File: src/rtl/register_file_pkg.sv
// Shared CPU constants: default datapath and register-file address widths.
package register_file_pkg;

  // Default width of every data word held or moved by the register file.
  localparam int DATA_W_DEF = 32;

  // Default address width; register count is 2**ADDR_W_DEF.
  localparam int ADDR_W_DEF = 4;

  // Number of architectural register addresses for a given address width.
  function automatic int num_regs(input int addr_w);
    return 1 << addr_w;
  endfunction

endpackage

File: src/rtl/register_file.sv
// Register file: one write port, two combinational read ports.
// Address 0 has no storage; it always reads the externally supplied r0 value.
// Reads have no write-to-read bypass: a write becomes visible after its edge.
module register_file
  import register_file_pkg::*;
#(
  parameter int DATA_W = DATA_W_DEF,
  parameter int ADDR_W = ADDR_W_DEF
) (
  input  logic              clk,
  input  logic              rst,
  input  logic              we3,
  input  logic [ADDR_W-1:0] ra1,
  input  logic [ADDR_W-1:0] ra2,
  input  logic [ADDR_W-1:0] wa3,
  input  logic [DATA_W-1:0] wd3,
  input  logic [DATA_W-1:0] r0,
  output logic [DATA_W-1:0] rd1,
  output logic [DATA_W-1:0] rd2
);

  localparam int NREG = num_regs(ADDR_W);

  // Storage exists only for addresses 1..NREG-1.
  logic [DATA_W-1:0] r_regs [1:NREG-1];

  // One-hot write strobe per stored register; address 0 never gets a strobe,
  // so a write to address 0 naturally falls on the floor.
  logic [NREG-1:1] w_wr_en;

  logic [DATA_W-1:0] w_rd1;
  logic [DATA_W-1:0] w_rd2;

  genvar gi;
  generate
    for (gi = 1; gi < NREG; gi++) begin : g_wr_dec
      assign w_wr_en[gi] = we3 && (wa3 == ADDR_W'(gi));
    end
  endgenerate

  // Register update: reset clears every stored register and overrides any write.
  always_ff @(posedge clk) begin
    for (int i = 1; i < NREG; i++) begin
      if (rst) begin
        r_regs[i] <= '0;
      end else if (w_wr_en[i]) begin
        r_regs[i] <= wd3;
      end
    end
  end

  // Read port 1 mux: address 0 returns r0, otherwise the stored register.
  always_comb begin
    w_rd1 = r0;
    if (ra1 != '0) begin
      w_rd1 = r_regs[ra1];
    end
  end

  // Read port 2 mux: same selection as port 1, fully independent.
  always_comb begin
    w_rd2 = r0;
    if (ra2 != '0) begin
      w_rd2 = r_regs[ra2];
    end
  end

  assign rd1 = w_rd1;
  assign rd2 = w_rd2;

endmodule

File: config.mk
export PLATFORM = asap7
export DESIGN_NAME = register_file
export DESIGN_NICKNAME = d
export VERILOG_FILES = /design/src/rtl/register_file_pkg.sv /design/src/rtl/register_file.sv
export SDC_FILE = /design/constraint.sdc
export NUM_CORES = 1
export LEC_CHECK = 0
export BUFFER_PORTS_ARGS = -buffer_cell BUFx2_ASAP7_75t_R
export CAP_MARGIN = 20
export CORE_MARGIN = 1.5
export CORE_UTILIZATION = 25
export CORNER = BC
export DETAILED_ROUTE_END_ITERATION = 7
export SYNTH_ARGS = -nofsm -noshare
export SYNTH_HDL_FRONTEND = slang
export SYNTH_SLANG_ARGS = --single-unit
File: constraint.sdc
# times in ps, capacitances in fF
create_clock -name clk -period 160 [get_ports clk]
set_input_delay 8 -clock clk [delete_from_list [all_inputs] [get_ports clk]]
set_output_delay 8 -clock clk [all_outputs]
set_load 3 [all_outputs]
# [After elaboration in Yosys (flattened, before gate mapping)]
# Memories as Yosys holds them, arrays and structs flattened.
# Cells that the tools add are included.
[word_totals] register_bits=0 mem_bits_rw=480 input_bits=79 output_inout_bits=64 word_cells=112 n_memories=1
[classes] n_eq_ne=15 mux=64 bitwise=15 reduce_logical=17
[mem_list] name="r_regs" words=15 width=32 read_ports=2 rd_ports_with_merged_regs=0 wr=15 line="register_file.sv:25" text="logic [DATA_W-1:0] r_regs [1:NREG-1];"
[op_table] cell="$mux 32" n=17
[op_table] cell="$mux 1" n=47
[op_table] cell="$eq 4x4->1 const B" n=8
[op_table] cell="$eq 4x3->1 const B" n=4
[op_table] cell="$logic_and 1x1->1" n=15
[op_table] cell="$or 1x1->1" n=15
[op_table] cell="$eq 4x2->1 const B" n=2
[op_table] cell="$reduce_bool 4->1" n=2
[op_table] cell="$eq 4x1->1 const B" n=1

# [Depth between registers and ports, before layout]
# Gate-level depths: netlist (run 1).
[depth] word_depth=6 ltp_mapped=8

# [Least setup slack after synthesis (run 1)]
# Ideal clock, no wire load.
[synth_path] path_type="input port to flip-flop" from="input port rst" to="memory r_regs[6][23] (netlist bit)" arrival_time_ps=142.0 t_required_ps=144.9 setup_slack_ps=2.9 cell_stages=8 n_path_buf=3 path_cell_list="BUFx6f > INVx4 > AND4x1 > BUFx3 > NAND2x2 > BUFx4f > OAI21x1 > OA21x2"
[synth_lines] item="start, declared" line="register_file.sv:11" text="input logic rst,"
[synth_lines] item="end, declared" line="register_file.sv:25"

==> results of run 1 <==
## power breakdown
group          internal [mW]  switching, mW  total [mW]
clock network           1.90           1.75        3.65
logic                   1.24           1.25        2.49
registers               4.67         0.0921        4.76
total                   7.80           3.10        10.9
## cell families (layout without fill, tap and decap cells)
kind of cell / after synthesis / in the layout / share of synthesized area
buf+inv: 560 / 1076 / 0.0902
flops: 480 / 480 / 0.330
compound gates: 1760 / 1760 / 0.452
simple gates: 611 / 611 / 0.127
## worst min-delay path, cell delays in order
cell                delay (ps)
BUFx2_ASAP7_75t_R           10
BUFx2_ASAP7_75t_R           12
BUFx2_ASAP7_75t_R           12
BUFx2_ASAP7_75t_R           12
BUFx2_ASAP7_75t_R           26
OA21x2_ASAP7_75t_R          22
## cell type report
| class | instances | area (um^2) |
|---|---|---|
| timing repair buffer | 857 | 81.4 |
| tap | 381 | 11.1 |
| clock buffer | 37 | 10.4 |
| inverter | 173 | 7.71 |
| multi-input combinational | 2371 | 247 |
| clock inverter | 9 | 1.27 |
| sequential | 480 | 140 |
| fill | 7443 | 1190 |
## metal layers
metal	vias up	part of all wire
M6	6	0
M1	13100	-
M5	6	0.016
M7	-	0.00037
M4	184	0.13
M3	2559	0.48
M2	20200	0.38
## worst paths after layout
| kind | cells after the start | slack, ps | to |
|---|---|---|---|
| setup reg to reg | 4 | 53 | r_regs[9][6]$_SDFFCE_PN0P_ |
| hold / removal | 6 | 8 | r_regs[10][24]$_SDFFCE_PN0P_ |
| hold reg to reg | 2 | 48 | r_regs[13][18]$_SDFFCE_PN0P_ |
| setup / recovery | 6 | -91 | rd2[25] |
## cell usage in the layout (no fill, tap or decap), types with 33 or more instances in the layout
| cell | synthesis | routed |
|---|---|---|
| AND2x2_ASAP7_75t_R | 297 | 297 |
| AO21x1_ASAP7_75t_R | 416 | 416 |
| AO22x2_ASAP7_75t_R | 0 | 49 |
| AO32x1_ASAP7_75t_R | 96 | 96 |
| AOI22x1_ASAP7_75t_R | 64 | 64 |
| BUFx2_ASAP7_75t_R | 311 | 255 |
| BUFx3_ASAP7_75t_R | 44 | 427 |
| BUFx6f_ASAP7_75t_R | 13 | 172 |
| DFFHQNx1_ASAP7_75t_R | 480 | 480 |
| INVx1_ASAP7_75t_R | 172 | 168 |
| NAND2x1_ASAP7_75t_R | 132 | 131 |
| NOR2x1_ASAP7_75t_R | 100 | 94 |
| OA211x2_ASAP7_75t_R | 128 | 128 |
| OA21x2_ASAP7_75t_R | 480 | 480 |
| OAI21x1_ASAP7_75t_R | 416 | 416 |
| OR3x1_ASAP7_75t_R | 36 | 33 |
## timing repair
item,CTS,global route
gates resized for setup,129,32
pin swaps,186,37
hold buffers,181,0
setup endpoints to repair,64,64
setup buffers,20,5
endpoints found under the hold margin,480,0
==> results.sh, run 1 <==
export IMPL_outcome="complete, but fails checks"
export IMPL_failed_checks="setup timing"
export IMPL_synthTopCellsByArea="DFFHQNx1_ASAP7_75t_R 33%, OA21x2_ASAP7_75t_R 12%, OAI21x1_ASAP7_75t_R 11%, AO21x1_ASAP7_75t_R 8.6%, AND2x2_ASAP7_75t_R 6.1%"
export IMPL_crit_type="flop to output port"
export IMPL_grt_pass1_vias=30900
export IMPL_total_cts_buffers=25
export IMPL_power_density_nw_per_um2=21800
export IMPL_instances_no_fill=4308
export IMPL_detailed_place_hpwl_um=9570
export IMPL_top_regs="r_regs x480"
export IMPL_number_of_slew_limit_violations_in_the_final_report=0
export IMPL_hold_slack_ps=7.66
export IMPL_synth_seq_cells=480
export IMPL_worst_setup_hold_path_clk_slew_ps=18
export IMPL_cts_path_max_buffers=3
export IMPL_synth_top_area_cell="DFFHQNx1_ASAP7_75t_R"
export IMPL_critical_path_cell_chain="NAND2x1, OA211x2, OR3x1, AND3x1, AO221x1, BUFx3"
export IMPL_maximum_net_fanout_on_the_critical_path=3
export IMPL_global_route_wire_length_before_repair_um=19300
export IMPL_power_static_leakage_nw=367
export IMPL_syn_instance_count=3411
export IMPL_fmaxAchievable_mhz=3990
export IMPL_worstSkewPairLatency_ps=80
export IMPL_gp_congestion=0.593
export IMPL_finalSetupTns_ps=-5231
export IMPL_placement_rows=152
export IMPL_wire_per_inst_um=3.13
export IMPL_timing_slew_headroom=0.510
export IMPL_wirelength_um=13500
export IMPL_regMostFlops="r_regs"
export IMPL_cts_root_buf="BUFx8_ASAP7_75t_R"
export IMPL_cp_required_ps=152
export IMPL_dr_total_vias=36100
export IMPL_antenna_cells=0
export IMPL_cap_violations=0
export IMPL_final_period_utilization=1.57
export IMPL_crit_start="r_regs[11][25]$_SDFFCE_PN0P_"
export IMPL_worstPathArrival_ps=243
export IMPL_r2r_start="r_regs[9][6]$_SDFFCE_PN0P_"
export IMPL_hold_crit_start="wd3[24]"
export IMPL_finalSetupViolCount=64
export IMPL_worstSetupEndpointType="output port"
export IMPL_netlist_top_cells_count="480 x DFFHQNx1_ASAP7_75t_R, 480 x OA21x2_ASAP7_75t_R, 416 x AO21x1_ASAP7_75t_R, 416 x OAI21x1_ASAP7_75t_R, 311 x BUFx2_ASAP7_75t_R"
export IMPL_largest_register_ff_count=480
export IMPL_postSynthNetCount=3490
export IMPL_drtAntennaViolNets=0
export IMPL_grt_busiest_layer="M2"
export IMPL_synth_async_sr_flop_share=0
export IMPL_chipHeight_um=44.2
export IMPL_max_stage_delay_cell_worst_path="DFFHQNx1_ASAP7_75t_R"
export IMPL_area_growth_synth_to_finish_pct=17.7
export IMPL_finalNetCount=3987
export IMPL_mappedNetlistArea_um2=424
export IMPL_final_hold_viol_count=0
export IMPL_placed_cell_area_um2=468
export IMPL_synth_ff_type="DFFHQNx1_ASAP7_75t_R"
export IMPL_clock_skew_ps=0
export IMPL_fin_area_um2=499
export IMPL_rsz0062_at_grt="yes"
export IMPL_route_m4_wl_um=1740
export IMPL_floorplan_die_area_um2=1950
export IMPL_clock_sink_count=480
export IMPL_yosysSeqAreaShare=0.330
export IMPL_post_layout_total_power_mw=10.9
export IMPL_layout_core_utilization=0.295
export IMPL_worst_path_largest_cell_delay_ps=45
export IMPL_crit_family="compound AO/OA/AOI/OAI gates"
export IMPL_globalRoutem2Util=0.196
export IMPL_via_per_inst=8.38
export IMPL_max_vdd_ir_drop_uv=10700
export IMPL_detailedRoute_firstPassIterationCount=5
export IMPL_io_count=143
export IMPL_yosys_area_top_type_share=0.330
export IMPL_ys_types=25
export IMPL_detail_route_iter0_violations=891
export IMPL_port_buffers=142
export IMPL_post_place_ws_ps=-41.4
export IMPL_grt_start_max_net_pins=44
export IMPL_drive_above_1_share=0.488
export IMPL_tritoncts="done"
export IMPL_critical_path_startpoint_type="flop"
export IMPL_clock_tree_htree_level_count=1
export IMPL_grtUsagem3=0.159
export IMPL_route_m3_wl_um=6400
export IMPL_critPathBufInv=1
export IMPL_global_route_usage_total=0.0797
export IMPL_floorplan_die_width_um=44.2
export IMPL_core_region_area_um2=1690
export IMPL_worst_pin_slew_ps=157
export IMPL_period_minus_slack_ps=251
export IMPL_gr_total_overflow=0
export IMPL_placed_cells=4056
export IMPL_syn_mean_instance_area_um2=0.124
export IMPL_synth_warnings=2
export IMPL_hp_class="input pin to flop"
export IMPL_initial_core_util=0.251
export IMPL_finalWorstSetupSlack_ps=-90.8
export IMPL_wirelength_m2_um=5110
export IMPL_gr_usage_m4=0.0219
export IMPL_route_detailed_drc=0
(Power assumes the default switching activity.)
==> run 2: changes to the inputs <==
--- a/config.mk
+++ b/config.mk
@@ -11,6 +11,7 @@
 export CORE_UTILIZATION = 25
 export CORNER = BC
 export DETAILED_ROUTE_END_ITERATION = 7
+export PLACE_DENSITY = 0.45
 export SYNTH_ARGS = -nofsm -noshare
 export SYNTH_HDL_FRONTEND = slang
 export SYNTH_SLANG_ARGS = --single-unit
==> run 2 against run 1 <==
Effect of this change:
- the run still ends with setup timing unresolved
- maximum frequency fell by 3.6%
- critical path depth did not move
- first-iteration DRC count fell by 14%
- sequential power barely moved
- non-clock buffer count rose by 26
- worst hold slack improved by 1.4 ps
- global-route usage rose by 0.69 points
- sequential cell count did not move
- via count fell by 0.18%
==> results.sh, run 2 (synthesized netlist as in run 1, its figures left out) <==
export IMPL_largest_register_ff_count=480
export IMPL_worst_setup_hold_path_clk_slew_ps=17
export IMPL_maximum_net_fanout_on_the_critical_path=3
export IMPL_global_route_usage_total=0.0866
export IMPL_post_layout_total_power_mw=11.2
export IMPL_r2r_setup_slack_ps=42
export IMPL_wirelength_um=14700
export IMPL_placed_cell_area_um2=468
export IMPL_gr_total_overflow=0
export IMPL_finalNetCount=4016
export IMPL_wirelength_m2_um=6160
export IMPL_detail_route_iter0_violations=765
export IMPL_detailed_place_hpwl_um=10400
export IMPL_outcome="complete, but fails checks"
export IMPL_instances_no_fill=4339
export IMPL_route_m3_wl_um=7200
export IMPL_cap_violations=0
export IMPL_final_hold_viol_count=0
export IMPL_fmaxAchievable_mhz=3840
export IMPL_r2r_cells=5
export IMPL_route_detailed_drc=0
export IMPL_port_buffers=142
export IMPL_crit_start="r_regs[11][25]$_SDFFCE_PN0P_"
export IMPL_global_route_wire_length_before_repair_um=20500
export IMPL_hp_class="input pin to flop"
export IMPL_clock_sink_count=480
export IMPL_r2r_start="r_regs[11][30]$_SDFFCE_PN0P_"
export IMPL_placement_rows=152
export IMPL_chipHeight_um=44.2
export IMPL_gp_congestion=0.576
export IMPL_wire_per_inst_um=3.38
export IMPL_floorplan_die_width_um=44.2
export IMPL_clock_tree_htree_level_count=1
export IMPL_r2r_end="r_regs[11][30]$_SDFFCE_PN0P_"
export IMPL_critical_path_startpoint_type="flop"
export IMPL_finalSetupViolCount=64
export IMPL_power_density_nw_per_um2=22200
export IMPL_via_per_inst=8.31
export IMPL_initial_core_util=0.251
export IMPL_grt_start_max_net_pins=45
export IMPL_timing_slew_headroom=0.588
export IMPL_fin_area_um2=503
export IMPL_number_of_slew_limit_violations_in_the_final_report=0
export IMPL_regMostFlops="r_regs"
export IMPL_top_regs="r_regs x480"
export IMPL_worstSkewPairLatency_ps=81
export IMPL_cp_required_ps=152
export IMPL_detailedRoute_firstPassIterationCount=5
export IMPL_total_cts_buffers=28
export IMPL_critical_path_endpoint="rd2[25]"
export IMPL_crit_type="flop to output port"
export IMPL_clock_skew_ps=0
export IMPL_route_m4_wl_um=1090
export IMPL_core_region_area_um2=1690
export IMPL_placed_cells=4048
export IMPL_cts_root_buf="BUFx8_ASAP7_75t_R"
export IMPL_dr_total_vias=36000
export IMPL_final_period_utilization=1.63
export IMPL_finalWorstSetupSlack_ps=-100
export IMPL_layout_cells_most_common_list="480 x OA21x2_ASAP7_75t_R, 480 x DFFHQNx1_ASAP7_75t_R, 424 x BUFx3_ASAP7_75t_R"
export IMPL_post_place_ws_ps=-46.7
export IMPL_cts_path_max_buffers=3
export IMPL_area_growth_synth_to_finish_pct=18.6
export IMPL_worstSetupEndpointType="output port"
export IMPL_max_vdd_ir_drop_uv=10700
export IMPL_drtAntennaViolNets=0
export IMPL_worstPathArrival_ps=252
export IMPL_tritoncts="done"
export IMPL_rsz0062_at_grt="yes"
export IMPL_worst_pin_slew_ps=132
export IMPL_antenna_cells=0
export IMPL_drive_above_1_share=0.495
export IMPL_route_top_layer_used="M6"
export IMPL_grt_pass1_vias=30700
export IMPL_failed_checks="setup timing"
export IMPL_power_static_leakage_nw=373
export IMPL_io_count=143
export IMPL_period_minus_slack_ps=260
export IMPL_floorplan_die_area_um2=1950
[run 2: cell types whose count changed in the layout (fill, tap and decap cells not counted), sizes merged]
cell  change
BUF      +31
[run 2: power breakdown]
part           total, mW  switching (mW)  internal (mW)
Sequential          4.76          0.0925           4.67
Clock               3.89            1.84           2.05
Combinational       2.52            1.28           1.24
Total               11.2            3.22           7.96
[run 2: worst min path at each step]
stage	startpoint	to	slack [ps]	cells past startpoint
final	wd3[8]	r_regs[3][8]$_SDFFCE_PN0P_	9	6
after global placement	wd3[9]	r_regs[2][9]$_SDFFCE_PN0P_	45	2
after floorplan	wd3[10]	r_regs[3][10]$_SDFFCE_PN0P_	14	1
after global routing	wd3[21]	r_regs[9][21]$_SDFFCE_PN0P_	5	6
after detailed placement	wd3[16]	r_regs[6][16]$_SDFFCE_PN0P_	44	2
after CTS	wd3[8]	r_regs[1][8]$_SDFFCE_PN0P_	0.06	6
[run 2: final cells by class]
class                   instances  area (um^2)
inverters                     173         7.71
fillers                      7779         1190
repair buffers                883         84.1
clock buffers                  42         11.3
multi-input cells            2371          247
clock inverters                 9         1.33
well taps                     381         11.1
flip-flops and latches        480          140
[run 2: stage by stage]
step,utilization,setup TNS (ps),hold slack [ps]
6_report,0.298,-5466,9.08
5_1_grt,0.298,-6164,5.07
4_1_cts,0.297,-6139,0.0648
3_5_place_dp,0.277,-8986,44.4
3_3_place_gp,0.277,-9126,44.8
2_1_floorplan,-,0,13.6
[run 2: what timing repair did]
action | in CTS | in global routing
cloned | 0 | 0
resized for setup | 133 | 34
setup buffers | 25 | 13
pin swaps | 140 | 67
hold endpoints to repair | 480 | 0
endpoints found under the setup margin | 64 | 72
hold buffers | 202 | 0
[run 2: critical path: stages, from the launching register on]
cell,delay [ps]
DFFHQNx1_ASAP7_75t_R,45
NAND2x1_ASAP7_75t_R,8
OA211x2_ASAP7_75t_R,26
OR3x1_ASAP7_75t_R,20
AND3x1_ASAP7_75t_R,17
AO221x1_ASAP7_75t_R,31
BUFx3_ASAP7_75t_R,19
[run 2: layer usage]
layer  GRT usage  up-vias
M4        0.0165      145
M7             0        -
M6             0        0
M5       0.00878        3
M1             -    13200
M2         0.211    21000
M3         0.181     1736
==> run 3: changes to the inputs <==
--- a/config.mk
+++ b/config.mk
@@ -8,10 +8,10 @@
 export BUFFER_PORTS_ARGS = -buffer_cell BUFx2_ASAP7_75t_R
 export CAP_MARGIN = 20
 export CORE_MARGIN = 1.5
-export CORE_UTILIZATION = 25
+export CORE_UTILIZATION = 50
 export CORNER = BC
 export DETAILED_ROUTE_END_ITERATION = 7
-export PLACE_DENSITY = 0.45
+export PLACE_DENSITY = 0.72
 export SYNTH_ARGS = -nofsm -noshare
 export SYNTH_HDL_FRONTEND = slang
 export SYNTH_SLANG_ARGS = --single-unit
==> run 3 against run 2 <==
Effect of this change:
- the flow finishes with violations (hold timing, setup timing)
- critical path depth unchanged
- first-iteration DRC count is 17% higher
- largest power group unchanged
- die area decreased by 47%
- clock power fell by 2%
- final area down 2.6%
- maximum frequency increased by 3.7%
- global-route usage grew 5.3 points
- worst hold slack lost 10 ps
- highest routed layer is now M7
- combinational power decreased by 3%
- power decreased by 1.3%
==> results.sh, run 3 (synthesized netlist as in run 1, its figures left out) <==
export IMPL_layout_cells_most_common_list="480 x OA21x2_ASAP7_75t_R, 480 x DFFHQNx1_ASAP7_75t_R, 416 x AO21x1_ASAP7_75t_R, 416 x OAI21x1_ASAP7_75t_R, 380 x BUFx3_ASAP7_75t_R"
export IMPL_drtAntennaViolNets=0
export IMPL_drive_above_1_share=0.476
export IMPL_final_hold_viol_count=1
export IMPL_io_count=143
export IMPL_clock_tree_htree_level_count=1
export IMPL_cap_violations=0
export IMPL_cp_required_ps=152
export IMPL_floorplan_die_width_um=32.1
export IMPL_final_period_utilization=1.57
export IMPL_worstSkewPairLatency_ps=76
export IMPL_outcome="complete, but fails checks"
export IMPL_crit_type="flop to output port"
export IMPL_timing_slew_headroom=0.309
export IMPL_gr_total_overflow=0
export IMPL_global_route_wire_length_before_repair_um=18100
export IMPL_gp_congestion=0.610
export IMPL_dr_total_vias=35600
export IMPL_finalSetupViolCount=64
export IMPL_finalWorstSetupSlack_ps=-91.0
export IMPL_worst_pin_slew_ps=221
export IMPL_worstPathArrival_ps=243
export IMPL_max_vdd_ir_drop_uv=11200
export IMPL_wirelength_um=12500
export IMPL_tritoncts="done"
export IMPL_port_buffers=142
export IMPL_power_density_nw_per_um2=22500
export IMPL_worstSetupEndpointType="output port"
export IMPL_core_region_area_um2=841
export IMPL_period_minus_slack_ps=251
export IMPL_finalSetupTns_ps=-4894
export IMPL_placement_rows=107
export IMPL_cts_path_max_buffers=3
export IMPL_maximum_net_fanout_on_the_critical_path=3
export IMPL_finalNetCount=3911
export IMPL_detailedRoute_firstPassIterationCount=4
export IMPL_route_detailed_drc=0
export IMPL_fmaxAchievable_mhz=3980
export IMPL_chipHeight_um=32.1
export IMPL_antenna_cells=0
export IMPL_clock_skew_ps=0
export IMPL_hp_class="input pin to flop"
export IMPL_r2r_cells=5
export IMPL_fin_area_um2=490
export IMPL_post_layout_total_power_mw=11.0
export IMPL_top_regs="r_regs x480"
export IMPL_detail_route_iter0_violations=897
export IMPL_via_per_inst=8.64
export IMPL_regMostFlops="r_regs"
export IMPL_floorplan_die_area_um2=1030
export IMPL_power_static_leakage_nw=359
export IMPL_initial_core_util=0.504
export IMPL_worst_setup_hold_path_clk_slew_ps=16
export IMPL_placed_cell_area_um2=460
export IMPL_timing_hold_worst_path_depth=5
export IMPL_hold_slack_ps=-1.28
export IMPL_rsz0062_at_grt="yes"
export IMPL_number_of_slew_limit_violations_in_the_final_report=0
export IMPL_global_route_usage_total=0.139
export IMPL_detailed_place_hpwl_um=8660
export IMPL_grt_pass1_vias=30300
export IMPL_grt_start_max_net_pins=126
export IMPL_wire_per_inst_um=3.03
export IMPL_clock_sink_count=480
export IMPL_total_cts_buffers=26
export IMPL_largest_register_ff_count=480
export IMPL_area_growth_synth_to_finish_pct=15.5
export IMPL_cts_root_buf="BUFx8_ASAP7_75t_R"
export IMPL_failed_checks="hold timing, setup timing"
export IMPL_critical_path_startpoint_type="flop"
==> run 3: cell count changes in the layout (fill, tap and decap cells not counted), moves of 4 or more <==
cell and change:
AND3x1_ASAP7_75t_R +8, AND3x2_ASAP7_75t_R -8, BUFx2_ASAP7_75t_R -44, BUFx24_ASAP7_75t_R +4, BUFx3_ASAP7_75t_R -44, BUFx6f_ASAP7_75t_R -18, NOR2x1_ASAP7_75t_R +10, NOR2x2_ASAP7_75t_R -10
==> run 3: final timing paths <==
check	from	to	slack [ps]
worst min register to register	r_regs[13][19]$_SDFFCE_PN0P_	r_regs[13][19]$_SDFFCE_PN0P_	48
worst max register to register	r_regs[9][11]$_SDFFCE_PN0P_	r_regs[9][11]$_SDFFCE_PN0P_	40
worst max-delay path	r_regs[9][27]$_SDFFCE_PN0P_	rd2[27]	-91
worst min-delay path	rst	r_regs[13][31]$_SDFFCE_PN0P_	-1
==> run 3: routing by layer <==
layer,vias up,wire [um],part of all wire,track usage
M4,316,1870,0.15,0.0328
M5,10,389,0.031,0.0266
M3,2856,6080,0.49,0.288
M1,13000,-,-,-
M2,19400,4110,0.33,0.326
M7,-,15,0.0012,0.00139
M6,6,8,0.00064,0.000178
==> run 3: timing repair <==
action | CTS | global route
setup buffers | 13 | 10
endpoints found under the setup margin | 64 | 64
hold buffers | 160 | 0
pin swaps | 164 | 43
gates resized for setup | 122 | 26
gates cloned | 0 | 0
hold endpoints to repair | 480 | 0
==> run 3: where the power goes <==
| group | leakage, nW | switching (mW) | internal, mW |
|---|---|---|---|
| clock network | 12.1 | 1.73 | 2.10 |
| logic | 268 | 1.23 | 1.21 |
| registers | 79.0 | 0.0952 | 4.67 |
==> run 3: critical path: stages, from the launching register on <==
cell and delay (ps):
DFFHQNx1_ASAP7_75t_R 46, NAND2x1_ASAP7_75t_R 7, OA211x2_ASAP7_75t_R 25, OR3x1_ASAP7_75t_R 20, AND3x1_ASAP7_75t_R 16, AO221x1_ASAP7_75t_R 30, BUFx3_ASAP7_75t_R 19
==> run 3: metrics by stage <==
stage / instances / hold slack, ps / util / worst slack, ps
after floorplan: 3411 / 13.6 / - / 2.90
after global placement: 3889 / 41.8 / 0.547 / -38.0
after detailed placement: 3889 / 42.2 / 0.547 / -40.5
after CTS: 4110 / 0.253 / 0.581 / -92.9
after global routing: 4120 / -2.29 / 0.583 / -96.2
final: 4120 / -1.28 / 0.583 / -91.0
==> run 3: cell type report <==
type	count	area (um^2)
clock inverters	7	0.846
well taps	268	7.81
clock buffers	41	11.7
flip-flops and latches	480	140
multi-input cells	2371	247
repair buffers	780	75.0
fillers	4326	351
inverters	173	7.71
